### config.mk
export PLATFORM = asap7
export DESIGN_NAME = adc_capture_ctrl
export DESIGN_NICKNAME = d
export VERILOG_FILES = /design/src/rtl/adc_capture_ctrl.sv
export SDC_FILE = /design/constraint.sdc
export NUM_CORES = 1
export LEC_CHECK = 0
export BUFFER_PORTS_ARGS = -buffer_cell BUFx2_ASAP7_75t_R
export CAP_MARGIN = 10
export CORE_MARGIN = 0.75
export CORE_UTILIZATION = 55
export CORNER = BC
export CTS_BUF_LIST = BUFx8_ASAP7_75t_R
export CTS_CLUSTER_DIAMETER = 50
export DETAILED_ROUTE_END_ITERATION = 8
export HOLD_SLACK_MARGIN = 10.0
export PLACE_DENSITY_LB_ADDON = 0.25
export SLEW_MARGIN = 20
export SYNTH_ARGS = -nofsm -noshare
export SYNTH_HDL_FRONTEND = slang
export SYNTH_SLANG_ARGS = --single-unit
### constraint.sdc
# times in ps, capacitances in fF
create_clock -name clk_pin_p -period 315 [get_ports clk_pin_p]
set_clock_uncertainty 5 [all_clocks]
set_input_delay 31.5 -clock clk_pin_p [delete_from_list [all_inputs] [get_ports clk_pin_p]]
set_output_delay 31.5 -clock clk_pin_p [all_outputs]
set_load 10 [all_outputs]
### src/rtl/adc_capture_ctrl.sv
// rtl/adc_capture_ctrl.sv - ADC capture front-end: register, decimate, trigger, buffer, stream out
//
// Registers the ADC bus every clock and derives a sample strobe every decim+1
// clocks. A wrapping counter tracks strobes. After arm, it waits for a trigger
// sample and captures DEPTH strobed samples. It then streams them out oldest
// first over a valid/ready port.
//
// Optional feature macro: ADC_CAP_EDGE_TRIG_EN
//   defined   -> rising-crossing trigger (previous strobe sample below level,
//                current sample at or above level)
//   undefined -> level trigger (sample at or above level)
//
// Ports:
//   clk_pin_p   in   system clock, rising edge
//   rst_pin     in   synchronous active-high reset
//   adc_in      in   raw ADC sample bus
//   decim       in   strobe every decim+1 clocks
//   trig_level  in   unsigned trigger threshold
//   arm         in   start-capture request, honoured in IDLE only
//   led_out     out  last registered ADC sample
//   sample_cnt  out  wrapping strobe count
//   busy        out  high whenever a capture/readout is in progress
//   done        out  one-cycle pulse after the last readout beat
//   rd_valid    out  readout data valid
//   rd_ready    in   readout consumer ready
//   rd_data     out  readout sample, zero while rd_valid is low
module adc_capture_ctrl #(
    parameter int DATA_W  = 8,
    parameter int DEPTH   = 16,
    parameter int CNT_W   = 8,
    parameter int DECIM_W = 4
) (
    input  logic               clk_pin_p,
    input  logic               rst_pin,
    input  logic [DATA_W-1:0]  adc_in,
    input  logic [DECIM_W-1:0] decim,
    input  logic [DATA_W-1:0]  trig_level,
    input  logic               arm,
    output logic [DATA_W-1:0]  led_out,
    output logic [CNT_W-1:0]   sample_cnt,
    output logic               busy,
    output logic               done,
    output logic               rd_valid,
    input  logic               rd_ready,
    output logic [DATA_W-1:0]  rd_data
);

    localparam int AW = $clog2(DEPTH);
    localparam logic [AW-1:0] LAST_IDX = AW'(DEPTH - 1);

    typedef enum logic [1:0] {
        S_IDLE,
        S_ARMED,
        S_CAPTURE,
        S_READOUT
    } state_t;

    state_t              state_q, state_d;
    logic [DATA_W-1:0]   adc_q;
    logic [DECIM_W-1:0]  dcnt_q;
    logic [CNT_W-1:0]    cnt_q;
    logic [AW-1:0]       wptr_q, wptr_d;
    logic [AW-1:0]       rptr_q, rptr_d;
    logic                done_q, done_d;
    logic [DATA_W-1:0]   mem [DEPTH];

    logic                strobe;
    logic                trig_hit;
    logic                mem_we;
    logic [AW-1:0]       mem_waddr;
    logic                beat;

    // A dcnt left above a freshly lowered decim strobes straight away.
    assign strobe = (dcnt_q >= decim);
    assign beat   = (state_q == S_READOUT) && rd_ready;

`ifdef ADC_CAP_EDGE_TRIG_EN
    logic [DATA_W-1:0] prev_q;

    always_ff @(posedge clk_pin_p) begin
        if (rst_pin) begin
            prev_q <= '0;
        end else if (strobe) begin
            prev_q <= adc_q;
        end
    end

    assign trig_hit = (prev_q < trig_level) && (adc_q >= trig_level);
`else
    assign trig_hit = (adc_q >= trig_level);
`endif

    always_ff @(posedge clk_pin_p) begin
        if (rst_pin) begin
            state_q <= S_IDLE;
            adc_q   <= '0;
            dcnt_q  <= '0;
            cnt_q   <= '0;
            wptr_q  <= '0;
            rptr_q  <= '0;
            done_q  <= 1'b0;
        end else begin
            state_q <= state_d;
            adc_q   <= adc_in;
            dcnt_q  <= strobe ? '0 : dcnt_q + DECIM_W'(1);
            if (strobe) begin
                cnt_q <= cnt_q + CNT_W'(1);
            end
            wptr_q  <= wptr_d;
            rptr_q  <= rptr_d;
            done_q  <= done_d;
        end
    end

    // Buffer storage is deliberately left out of reset.
    always_ff @(posedge clk_pin_p) begin
        if (mem_we) begin
            mem[mem_waddr] <= adc_q;
        end
    end

    always_comb begin
        state_d   = state_q;
        wptr_d    = wptr_q;
        rptr_d    = rptr_q;
        done_d    = 1'b0;
        mem_we    = 1'b0;
        mem_waddr = wptr_q;
        case (state_q)
            S_IDLE: begin
                if (arm) begin
                    state_d = S_ARMED;
                    wptr_d  = '0;
                end
            end
            S_ARMED: begin
                if (strobe && trig_hit) begin
                    mem_we    = 1'b1;
                    mem_waddr = '0;
                    wptr_d    = AW'(1);
                    state_d   = S_CAPTURE;
                end
            end
            S_CAPTURE: begin
                if (strobe) begin
                    mem_we = 1'b1;
                    wptr_d = wptr_q + AW'(1);
                    if (wptr_q == LAST_IDX) begin
                        state_d = S_READOUT;
                        rptr_d  = '0;
                    end
                end
            end
            S_READOUT: begin
                if (beat) begin
                    rptr_d = rptr_q + AW'(1);
                    if (rptr_q == LAST_IDX) begin
                        state_d = S_IDLE;
                        done_d  = 1'b1;
                    end
                end
            end
            default: state_d = S_IDLE;
        endcase
    end

    assign led_out    = adc_q;
    assign sample_cnt = cnt_q;
    assign busy       = (state_q != S_IDLE);
    assign done       = done_q;
    assign rd_valid   = (state_q == S_READOUT);
    assign rd_data    = rd_valid ? mem[rptr_q] : '0;

endmodule

[After elaboration in Yosys (flattened, before gate mapping)]
Memory sizes are Yosys's and may differ from the RTL's. A register that Yosys moved wholly into a read port is not among the register bits.
Cells that the tools add are included.
Storage, ports and cells
  RAM bits: 128
  output and inout bits: 27
  memories: 1
  logic and storage cells: 64
  input bits: 24
  register bits after elaboration: 31
Cells by class
  bitwise gates (word level): 2
  reductions and logical operators: 11
  equality and inequality tests: 11
  add/subtract/negate cells: 4
  $lt $le $gt $ge: 2
  mux-type cells: 26
Memory list
  mem: words 16, width 8, read ports 1, clocked after memory_dff 1, wr ports 1, line 65  | logic [DATA_W-1:0] mem [DEPTH];
Operators by type and width (number)
  $mux W4: 10
  $add A4 B1 Y4 const B: 3
  $mux W2: 6
  $pmux W4 S3: 1
  $add A8 B1 Y8 const B: 1
  $eq A4 B4 Y1 const B: 2
  $ge A8 B8 Y1: 1
  $mux W8: 1
  $ne A2 B2 Y1 const B: 4
  $pmux W2 S4: 1
  $pmux W4 S2: 1
  $reduce_and A4 Y1: 2
  $reduce_and A6 Y1: 1
  $mux W1: 5
  $eq A2 B2 Y1 const B: 2
  $ge A4 B4 Y1: 1
  $ne A2 B1 Y1 const B: 2
  $reduce_bool A2 Y1: 2
  $reduce_bool A3 Y1: 1
  $reduce_or A3 Y1: 1
  $eq A2 B1 Y1 const B: 1
  $logic_and A1 B1 Y1: 2
  $logic_not A2 Y1: 1
  $not A1 Y1: 2
  2 further kinds: 2

[Logic depth before layout (Yosys ltp)]
Gate-level depths: netlist (run 1).
  depth after elaboration: 6
  gate-level depth with buffers: 10
  mapped depth without buffers: 7

[Least setup slack after synthesis (run 1)]
No wires, ideal clock.
  path type: flip-flop to flip-flop
  from: register dcnt_q[0]
  to: register cnt_q[7], in the netlist sample_cnt[7]
  arrival: 230.5 ps
  path buffers: 1
  period minus slack after synthesis: 250.4 ps
  slack: 64.6 ps
  setup time: 14.9 ps
  stages on the path, launching flop included: 9
  path through: DFFHQNx1 AND3x1 AO221x1 OA21x2 BUFx6f OR4x2 OR5x1 XNOR2x1 AND2x4
Between the ends
  longest elaborated chain between the ends: 1
RTL lines
  start: declaration: line 60  | logic [DECIM_W-1:0] dcnt_q;
  start signal: assignment: line 105  | dcnt_q <= strobe ? '0 : dcnt_q + DECIM_W'(1);
  $ge A4 B4 Y1: line 74  | assign strobe = (dcnt_q >= decim);
  end signal: assignment: line 107  | cnt_q <= cnt_q + CNT_W'(1);
  end: declaration: line 61  | logic [CNT_W-1:0] cnt_q;
No other way between the ends.
A chain may end at the register's enable or synchronous reset.

==> impl_metrics.yaml, run 1 <==
hold_path:
  hp-class: "in -> reg"
  worstHoldStart: "adc_in[5]"
  min_path_cells: 4
  min_to: "led_out[5]"
yosys:
  synthesis.area_um2: 115
  post_synth.cell_area_avg_um2: 0.127
  synthArstFlopShare_pct: 0
  synth_seq_cells: 163
  ys_seq_area_share_pct: 41.4
  syn-num-nets: 931
  ys.flop_type: "DFFHQNx1"
  yosysWarnings: 1
  syn_inst: 907
  synth.distinct_cells: 33
final_layout:
  diodes: 0
  nets: 971
  final_design_area_no_fill_um2: 125
  layout.cells.non_filler: 1066
  layout-drive-gt1-share_pct: 40.9
  fill_cells: 1130
  areaGrowthSynthToFinish_pct: 8.43
global_route:
  grt_pass1_wl_um: 3430
  grt_use_m2_pct: 26.4
  first_global_vias: 7068
  grt_use_m3_pct: 21.2
  grt_max_degree: 45
  grt_most_used_layer: "M2"
  gr-usage-all-layers_pct: 10.7
  use_m4_pct: 2.33
  gr-total-overflow: 0
floorplan:
  fp.dieH_um: 15.9
  initial_core_util_pct: 55.7
  die_w_um: 15.9
  core.rowCount: 53
  io_pins: 51
  die-area_um2: 254
  coreArea_um2: 206
job:
  cap_violations: 0
routing:
  drtPass1Iterations: 4
  vias: 7811
  dr.first_iter.drc_count: 134
  wire_per_inst_um: 2.03
  finalWirelength_um: 2170
  via_per_inst: 7.33
  drc: 0
  antenna_left: 0
worst_setup_path:
  start_kind: "flop"
  crit_fanout: 39
  crit_type: "reg -> out"
  reg2reg_depth: 7
  r2r_start: "dcnt_q[0]"
  cp.arrival_ps: 279
  cp.required_ps: 279
  r2r_end: "mem[2][3]"
  r2r_slack_ps: 46
  crit_path_end_kind: "primary output"
clocking:
  cts_buffers: 17
  cts_tree: "built"
  clockBufferDepth: 2
  clk_pin_slew_ps: 13
  clock_latency_ps: 51
  h-tree-depth: 4
  root_buffer: "BUFx8"
  cts_sinks: 163
power_and_ir_drop:
  powerDensity_mw_per_mm2: 12900
  p_int_mw: 1.21
  p_sw_share_pct: 24.4
  clock_power_share_pct: 38.1
  ir_worst_vdd_mv: 4.20
  p_leak_nw: 91.8
  pwr-share-seq_pct: 52.0
  comb_power_share_pct: 10.0
  switching_power_mw: 0.391
status:
  violations: "negative setup slack"
  outcome: "complete, but fails checks"
placement:
  dpl.cell_count: 1010
  place.gp.congestion: 0.549
  dp_slack_ps: 48.2
  dp.final_hpwl_um: 1430
  placed_cell_area_um2: 118
  io_buffers: 50
sta:
  worstMarginPinSlew_ps: 146
  setup_ws_ps: -0.608
  holdWs_ps: 10.4
  hold_viol_final: 0
  period_minus_slack_ps: 316
  fmax_mhz: 3170
  max_slew_margin_pct: 54.3
  setup_viol: 1
  slew_violations: 0
  finalCritPeriodShare_pct: 100
-- sequential cells by signal, summed over array words and instances (netlist names), named ones only --
signal      flops
state_q         2
dcnt_q          4
done            1
rptr_q          4
mem           128
led_out         8
wptr_q          4
sample_cnt      8
-- worst max path at each step --
stage                          from       endpoint  slack (ps)  cells after the start
final                          flop     rd_data[0]        -0.6                      6
after global routing           flop     rd_data[0]          -2                      7
after CTS                      flop     rd_data[0]           6                      6
after detailed placement  dcnt_q[0]      mem[2][3]          48                      7
after global placement    dcnt_q[0]      mem[2][3]          50                      7
after floorplan           dcnt_q[0]  sample_cnt[7]          65                      8
-- metrics by stage --
step	total power [mW]	util (%)	TNS (ps)
final	1.60	60.3	-0.608
after global routing	1.63	60.3	-6.13
after detailed placement	1.01	57.2	0
after global placement	1.01	57.2	0
after CTS	1.61	60.2	0
after floorplan	0.993	-	0
-- power groups by stage --
| stage | clock [mW] | sequential (mW) | combinational, mW |
|---|---|---|---|
| final | 0.611 | 0.834 | 0.160 |
| after global routing | 0.634 | 0.834 | 0.166 |
| after CTS | 0.613 | 0.834 | 0.160 |
| after detailed placement | 0 | 0.860 | 0.154 |
| after global placement | 0 | 0.860 | 0.153 |
| after floorplan | 0 | 0.856 | 0.136 |
-- kinds of logic after synthesis --
family | share of synthesized area (%)
DFF | 41.4
and+or+nand+nor | 22.0
adders and majority gates | 0.343
xor gates and xnor gates | 1.13
buffers and inverters | 8.18
AOI/OAI and AO/OA | 27.0
-- cells in the mapped netlist (all sizes together) (4+ instances only) --
master | n | share of area (%)
AND2 | 51 | 3.9
OR4 | 4 | 0.37
OA211 | 70 | 7.1
BUF | 75 | 5.0
XNOR2 | 6 | 0.85
AND3 | 17 | 1.3
AOI21 | 18 | 1.8
AND4 | 9 | 0.80
NOR2 | 8 | 0.61
OR3 | 29 | 2.2
OA21 | 126 | 11
NAND2 | 157 | 12
OAI21 | 18 | 1.8
AO21 | 48 | 3.7
DFFHQN | 163 | 41
INV | 84 | 3.2
-- layout make-up --
class	count	area, µm²	share of cell area (%)
multi-input combinational	585	57.9	46.5
sequential	163	47.5	38.2
timing repair buffer	96	7.58	6.09
inverter	84	3.69	2.96
clock buffer	20	3.50	2.81
tap	106	3.09	2.48
clock inverter	12	1.20	0.960
-- cell usage in the layout (no fill, tap or decap), types with 2 or more instances in the layout --
cell      instances
OR5x1             3
INVx1            84
AO32x1            2
AO21x1           48
OA211x2          70
BUFx6f            2
INVx5             3
AND4x1            9
DFFHQNx1        162
INVx2             4
AO221x1           2
AOI211x1          2
NOR2x1            8
OR2x2             3
BUFx3            21
AND3x1           17
OA22x2            3
OA21x2          126
INVx3             2
NAND2x1         157
XNOR2x2           5
OR4x1             3
AND2x2           50
BUFx2            72
XOR2x2            2
MAJx2             3
OR3x1            29
OAI21x1          18
INVx4             2
AOI21x1          18
BUFx8            20
-- metal layers --
layer	routed length, µm	vias up
M1	-	3117
M2	910	4289
M3	1050	348
M4	166	57
M5	39	0
M6	0	0
M7	0	-
-- repair_timing --
action | CTS | global route
setup buffers | 0 | 2
hold buffers | 21 | 1
resized for setup | 0 | 2
endpoints found under the setup margin | 0 | 8
endpoints found under the hold margin | 14 | 1
-- critical path: stages, from the launching register on --
cell      delay [ps]
DFFHQNx2          51
BUFx10            26
OA211x2           36
OR3x1             25
OA211x2           30
OA21x2            17
BUFx2             25
(Power assumes the default switching activity.)
==> inputs of run 2 (changes only) <==
--- a/config.mk
+++ b/config.mk
@@ -8,13 +8,14 @@
 export BUFFER_PORTS_ARGS = -buffer_cell BUFx2_ASAP7_75t_R
 export CAP_MARGIN = 10
 export CORE_MARGIN = 0.75
-export CORE_UTILIZATION = 55
+export CORE_UTILIZATION = 49
 export CORNER = BC
 export CTS_BUF_LIST = BUFx8_ASAP7_75t_R
 export CTS_CLUSTER_DIAMETER = 50
 export DETAILED_ROUTE_END_ITERATION = 8
 export HOLD_SLACK_MARGIN = 10.0
 export PLACE_DENSITY_LB_ADDON = 0.25
+export SKIP_CTS_REPAIR_TIMING = 1
 export SLEW_MARGIN = 20
 export SYNTH_ARGS = -nofsm -noshare
 export SYNTH_HDL_FRONTEND = slang
==> impl_metrics.yaml, run 2 (synthesized netlist as in run 1, its figures left out) <==
floorplan:
  die_w_um: 16.8
  die-area_um2: 283
  core.rowCount: 56
  fp.dieH_um: 16.8
  coreArea_um2: 231
  initial_core_util_pct: 49.7
  io_pins: 51
sta:
  setup_viol: 0
  hold_viol_final: 0
  holdWs_ps: 12.0
  max_slew_margin_pct: 55.5
  fin_setup_tns_ps: 0
  fmax_mhz: 3200
  setup_ws_ps: 2.15
  worstMarginPinSlew_ps: 143
  slew_violations: 0
  finalCritPeriodShare_pct: 99.3
  period_minus_slack_ps: 313
clocking:
  cts_buffers: 17
  cts_tree: "built"
  h-tree-depth: 4
  root_buffer: "BUFx8"
  cts_sinks: 163
  clk_pin_slew_ps: 14
  clock_latency_ps: 50
  clockBufferDepth: 2
routing:
  finalWirelength_um: 2150
  drtPass1Iterations: 4
  drc: 0
  wire_per_inst_um: 2.01
  antenna_left: 0
  vias: 7751
  dr.first_iter.drc_count: 221
  via_per_inst: 7.22
global_route:
  gr-usage-all-layers_pct: 9.33
  first_global_vias: 6848
  grt_pass1_wl_um: 3400
  grt_max_degree: 49
  gr-total-overflow: 0
placement:
  io_buffers: 50
  place.gp.congestion: 0.540
  dp_slack_ps: 45.2
  dp.final_hpwl_um: 1420
  placed_cell_area_um2: 118
final_layout:
  layout-drive-gt1-share_pct: 41.1
  diodes: 0
  nets: 973
  largest_reg_flops: 128
  most-common-layout-cells: "DFFHQNx1, NAND2x1, OA21x2, INVx1"
  final_design_area_no_fill_um2: 125
  multi_input_area_um2: 57.9
  areaGrowthSynthToFinish_pct: 8.54
  layout_commonest_cell: "DFFHQNx1"
  ff_latch_area_um2: 47.5
  fill_cells: 1245
  top_register: "mem"
power_and_ir_drop:
  p_leak_nw: 92.0
  total_power_mw: 1.59
  ir_worst_vdd_mv: 4.17
  powerDensity_mw_per_mm2: 12800
hold_path:
  hp-class: "in -> reg"
  min_path_cells: 4
worst_setup_path:
  cp.arrival_ps: 276
  crit_path_end_kind: "primary output"
  reg2reg_depth: 7
  crit_fanout: 32
  slowest_stage: "DFFHQNx2"
  crit_type: "reg -> out"
  cp.required_ps: 279
  crit_chain: "BUFx3 -> BUFx6f -> OA211x2 -> OR3x1 -> OA211x2 -> OA21x2 -> BUFx3"
  max_stage_delay_ps: 48
  start_kind: "flop"
status:
  outcome: "completed"
job:
  cap_violations: 0
[run 2: worst paths after layout]
path / end / from / slack [ps]
worst min-delay path: led_out[3] / adc_in[3] / 12
worst max register to register: mem[2][1] / dcnt_q[0] / 41
worst max-delay path: rd_data[5] / flop / 2
worst min register to register: mem[4][5] / mem[4][5] / 32
[run 2: critical path: cells and delay by family, from the launching register on]
family                 cells  cell delay [ps]
and+or+nand+nor            1               21
buffers and inverters      3               56
AOI/OAI and AO/OA          3               81
DFF                        1               48
[run 2: through the flow]
step	util, %	instances
after global routing	53.9	1074
after CTS	52.9	1047
final	53.9	1074
after global placement	51.1	1015
after detailed placement	51.1	1015
after floorplan	-	907
[run 2: area by class of cell]
class                      count  area share [%]
sequential                   163            38.1
tap                          112            2.62
clock inverter                15            1.09
clock buffer                  17            2.39
multi-input combinational    585            46.5
timing repair buffer          98            6.34
inverter                      84            2.96
[run 2: routing by layer]
| layer | wire, µm | up-vias | track usage (%) |
|---|---|---|---|
| M4 | 136 | 53 | 2.19 |
| M5 | 33 | 0 | 1.67 |
| M1 | - | 3120 | - |
| M2 | 918 | 4267 | 23.2 |
| M7 | 0 | - | 0 |
| M3 | 1070 | 311 | 18.4 |
| M6 | 0 | 0 | 0 |
[run 2: where the power goes]
group,total (mW),switching [mW],internal [mW]
logic,0.161,0.0672,0.0933
clock network,0.598,0.324,0.274
registers,0.833,0.0196,0.813
total,1.59,0.411,1.18
==> inputs of run 3 (changes only) <==
--- a/config.mk
+++ b/config.mk
@@ -5,6 +5,7 @@
 export SDC_FILE = /design/constraint.sdc
 export NUM_CORES = 1
 export LEC_CHECK = 0
+export ABC_AREA = 1
 export BUFFER_PORTS_ARGS = -buffer_cell BUFx2_ASAP7_75t_R
 export CAP_MARGIN = 10
 export CORE_MARGIN = 0.75
==> impl_metrics.yaml, run 3 <==
yosys:
  synth.top_cell.area_share_pct: 37.6
  ys_seq_area_share_pct: 37.6
  synth_compound_area_share_pct: 28.5
  synthAdderAreaFrac_pct: 0
  synth_seq_cells: 163
  yosysWarnings: 1
  synthMostInstantiatedCell: "DFFHQNx1"
  synthSimpleGateAreaFrac_pct: 23.8
  synth_comb_area_leader: "compound AO/OA/AOI/OAI gates"
  synth-xor-area-share_pct: 1.31
  ys.flop_type: "DFFHQNx1"
  post_synth.cell_area_avg_um2: 0.130
  synth_top_cells_by_count: "DFFHQNx1, AO21x1, NOR2x1"
  synth.distinct_cells: 33
  synthArstFlopShare_pct: 0
  syn-num-nets: 1000
  synthesis.area_um2: 127
  synthTopCellsByArea: "DFFHQNx1, AO21x1, AOI21x1"
  syn_inst: 976
  synth_top_area_cell: "DFFHQNx1"
final_layout:
  layout_commonest_cell: "DFFHQNx1"
  fill_cells: 1382
  largest_reg_flops: 128
  fin_util_pct: 53.2
  multi_input_area_um2: 67.9
  diodes: 0
  most-common-layout-cells: "DFFHQNx1, AO21x1, NOR2x1, INVx1, AOI21x1"
  final_design_area_no_fill_um2: 136
  nets: 1061
  ff_latch_area_um2: 47.5
  areaGrowthSynthToFinish_pct: 7.47
  top_register: "mem"
  layout-drive-gt1-share_pct: 26.5
floorplan:
  initial_core_util_pct: 49.5
  die-area_um2: 309
  coreArea_um2: 255
  die_w_um: 17.6
  core.rowCount: 59
  io_pins: 51
  fp.dieH_um: 17.6
sta:
  slew_violations: 0
  max_slew_margin_pct: 59.4
  period_minus_slack_ps: 311
  setup_viol: 0
  fmax_mhz: 3220
  finalCritPeriodShare_pct: 98.7
  fin_setup_tns_ps: 0
  hold_viol_final: 0
  worstMarginPinSlew_ps: 130
  holdWs_ps: 10.4
  rsz0062_at_grt: "no"
routing:
  antenna_left: 0
  wire_per_inst_um: 2.06
  finalWirelength_um: 2410
  dr_wl_m3_um: 1190
  drc: 0
  dr.first_iter.drc_count: 164
  via_per_inst: 7.11
  vias: 8292
  dr_wl_m4_um: 205
  wl_m2_um: 980
  drtPass1Iterations: 3
hold_path:
  min_path_cells: 4
  min_to: "led_out[5]"
  worstHoldStart: "adc_in[5]"
  hp-class: "in -> reg"
clocking:
  clockBufferDepth: 2
  clk_pin_slew_ps: 17
  root_buffer: "BUFx8"
  clock_latency_ps: 51
  h-tree-depth: 4
  cts_tree: "built"
  cts_buffers: 17
  cts_sinks: 163
global_route:
  grt_max_degree: 65
  grt_pass1_wl_um: 3760
  first_global_vias: 7340
  gr-total-overflow: 0
  gr-usage-all-layers_pct: 9.78
placement:
  placed_cell_area_um2: 130
  dp.final_hpwl_um: 1670
  place.gp.congestion: 0.543
  io_buffers: 50
worst_setup_path:
  r2r_end: "mem[11][4]"
  reg2reg_depth: 10
  r2r_slack_ps: 23
  crit_type: "reg -> out"
  r2r_start: "dcnt_q[0]"
  cp.required_ps: 279
  crit_fanout: 64
  start_kind: "flop"
  crit_path_end_kind: "primary output"
  cp.arrival_ps: 274
power_and_ir_drop:
  p_leak_nw: 91.3
  powerDensity_mw_per_mm2: 16800
  ir_worst_vdd_mv: 5.08
  total_power_mw: 2.28
status:
  outcome: "completed"
job:
  cap_violations: 0
[run 3: area by class of cell]
type | instances | area share, %
Clock buffer | 19 | 2.44
Tap cell | 118 | 2.53
Inverter | 101 | 3.28
Multi-Input combinational cell | 646 | 49.9
Sequential cell | 163 | 35.0
Timing Repair Buffer | 108 | 6.26
Clock inverter | 12 | 0.600
[run 3: kinds of logic after synthesis]
| kind of cell | Yosys count |
|---|---|
| AOI/OAI and AO/OA | 354 |
| xor gates and xnor gates | 10 |
| buffers and inverters | 167 |
| DFF | 163 |
| and+or+nand+nor | 282 |
[run 3: worst max path at each step]
stage,from,endpoint,slack [ps],cells past startpoint
2_1_floorplan,dcnt_q[0],mem[7][1],71,10
3_3_place_gp,dcnt_q[0],mem[11][1],35,10
3_5_place_dp,dcnt_q[0],mem[11][1],32,10
4_1_cts,flop,rd_data[7],11,8
5_1_grt,flop,rd_data[4],0.8,8
6_report,flop,rd_data[4],4,8
[run 3: critical path: stages, from the launching register on]
cell and delay, ps:
DFFHQNx1 42, INVx1 10, BUFx6f 24, OA21x2 34, OA21x2 13, OA21x2 17
OA21x2 17, OA21x2 16, BUFx2 25
[run 3: power breakdown]
part	leakage, nW	switching [mW]	total, mW	internal, mW
clock	3.41	0.295	0.583	0.288
combinational	64.0	0.439	0.781	0.342
sequential	23.9	0.0432	0.921	0.878
total	91.3	0.777	2.28	1.51
[run 3: metal layers]
metal  share of wire (%)  GRT usage, %
M3                    49          19.6
M5                   1.3          1.60
M6                     0             0
M7                     0             0
M2                    41          23.8
M4                   8.5          2.56
[run 3: metrics by stage]
stage / cells / setup slack, ps
floorplan: 976 / 71.2
global placement: 1110 / 35.0
detailed placement: 1110 / 32.5
CTS: 1141 / 10.6
global route: 1167 / 0.798
finish: 1167 / 4.01
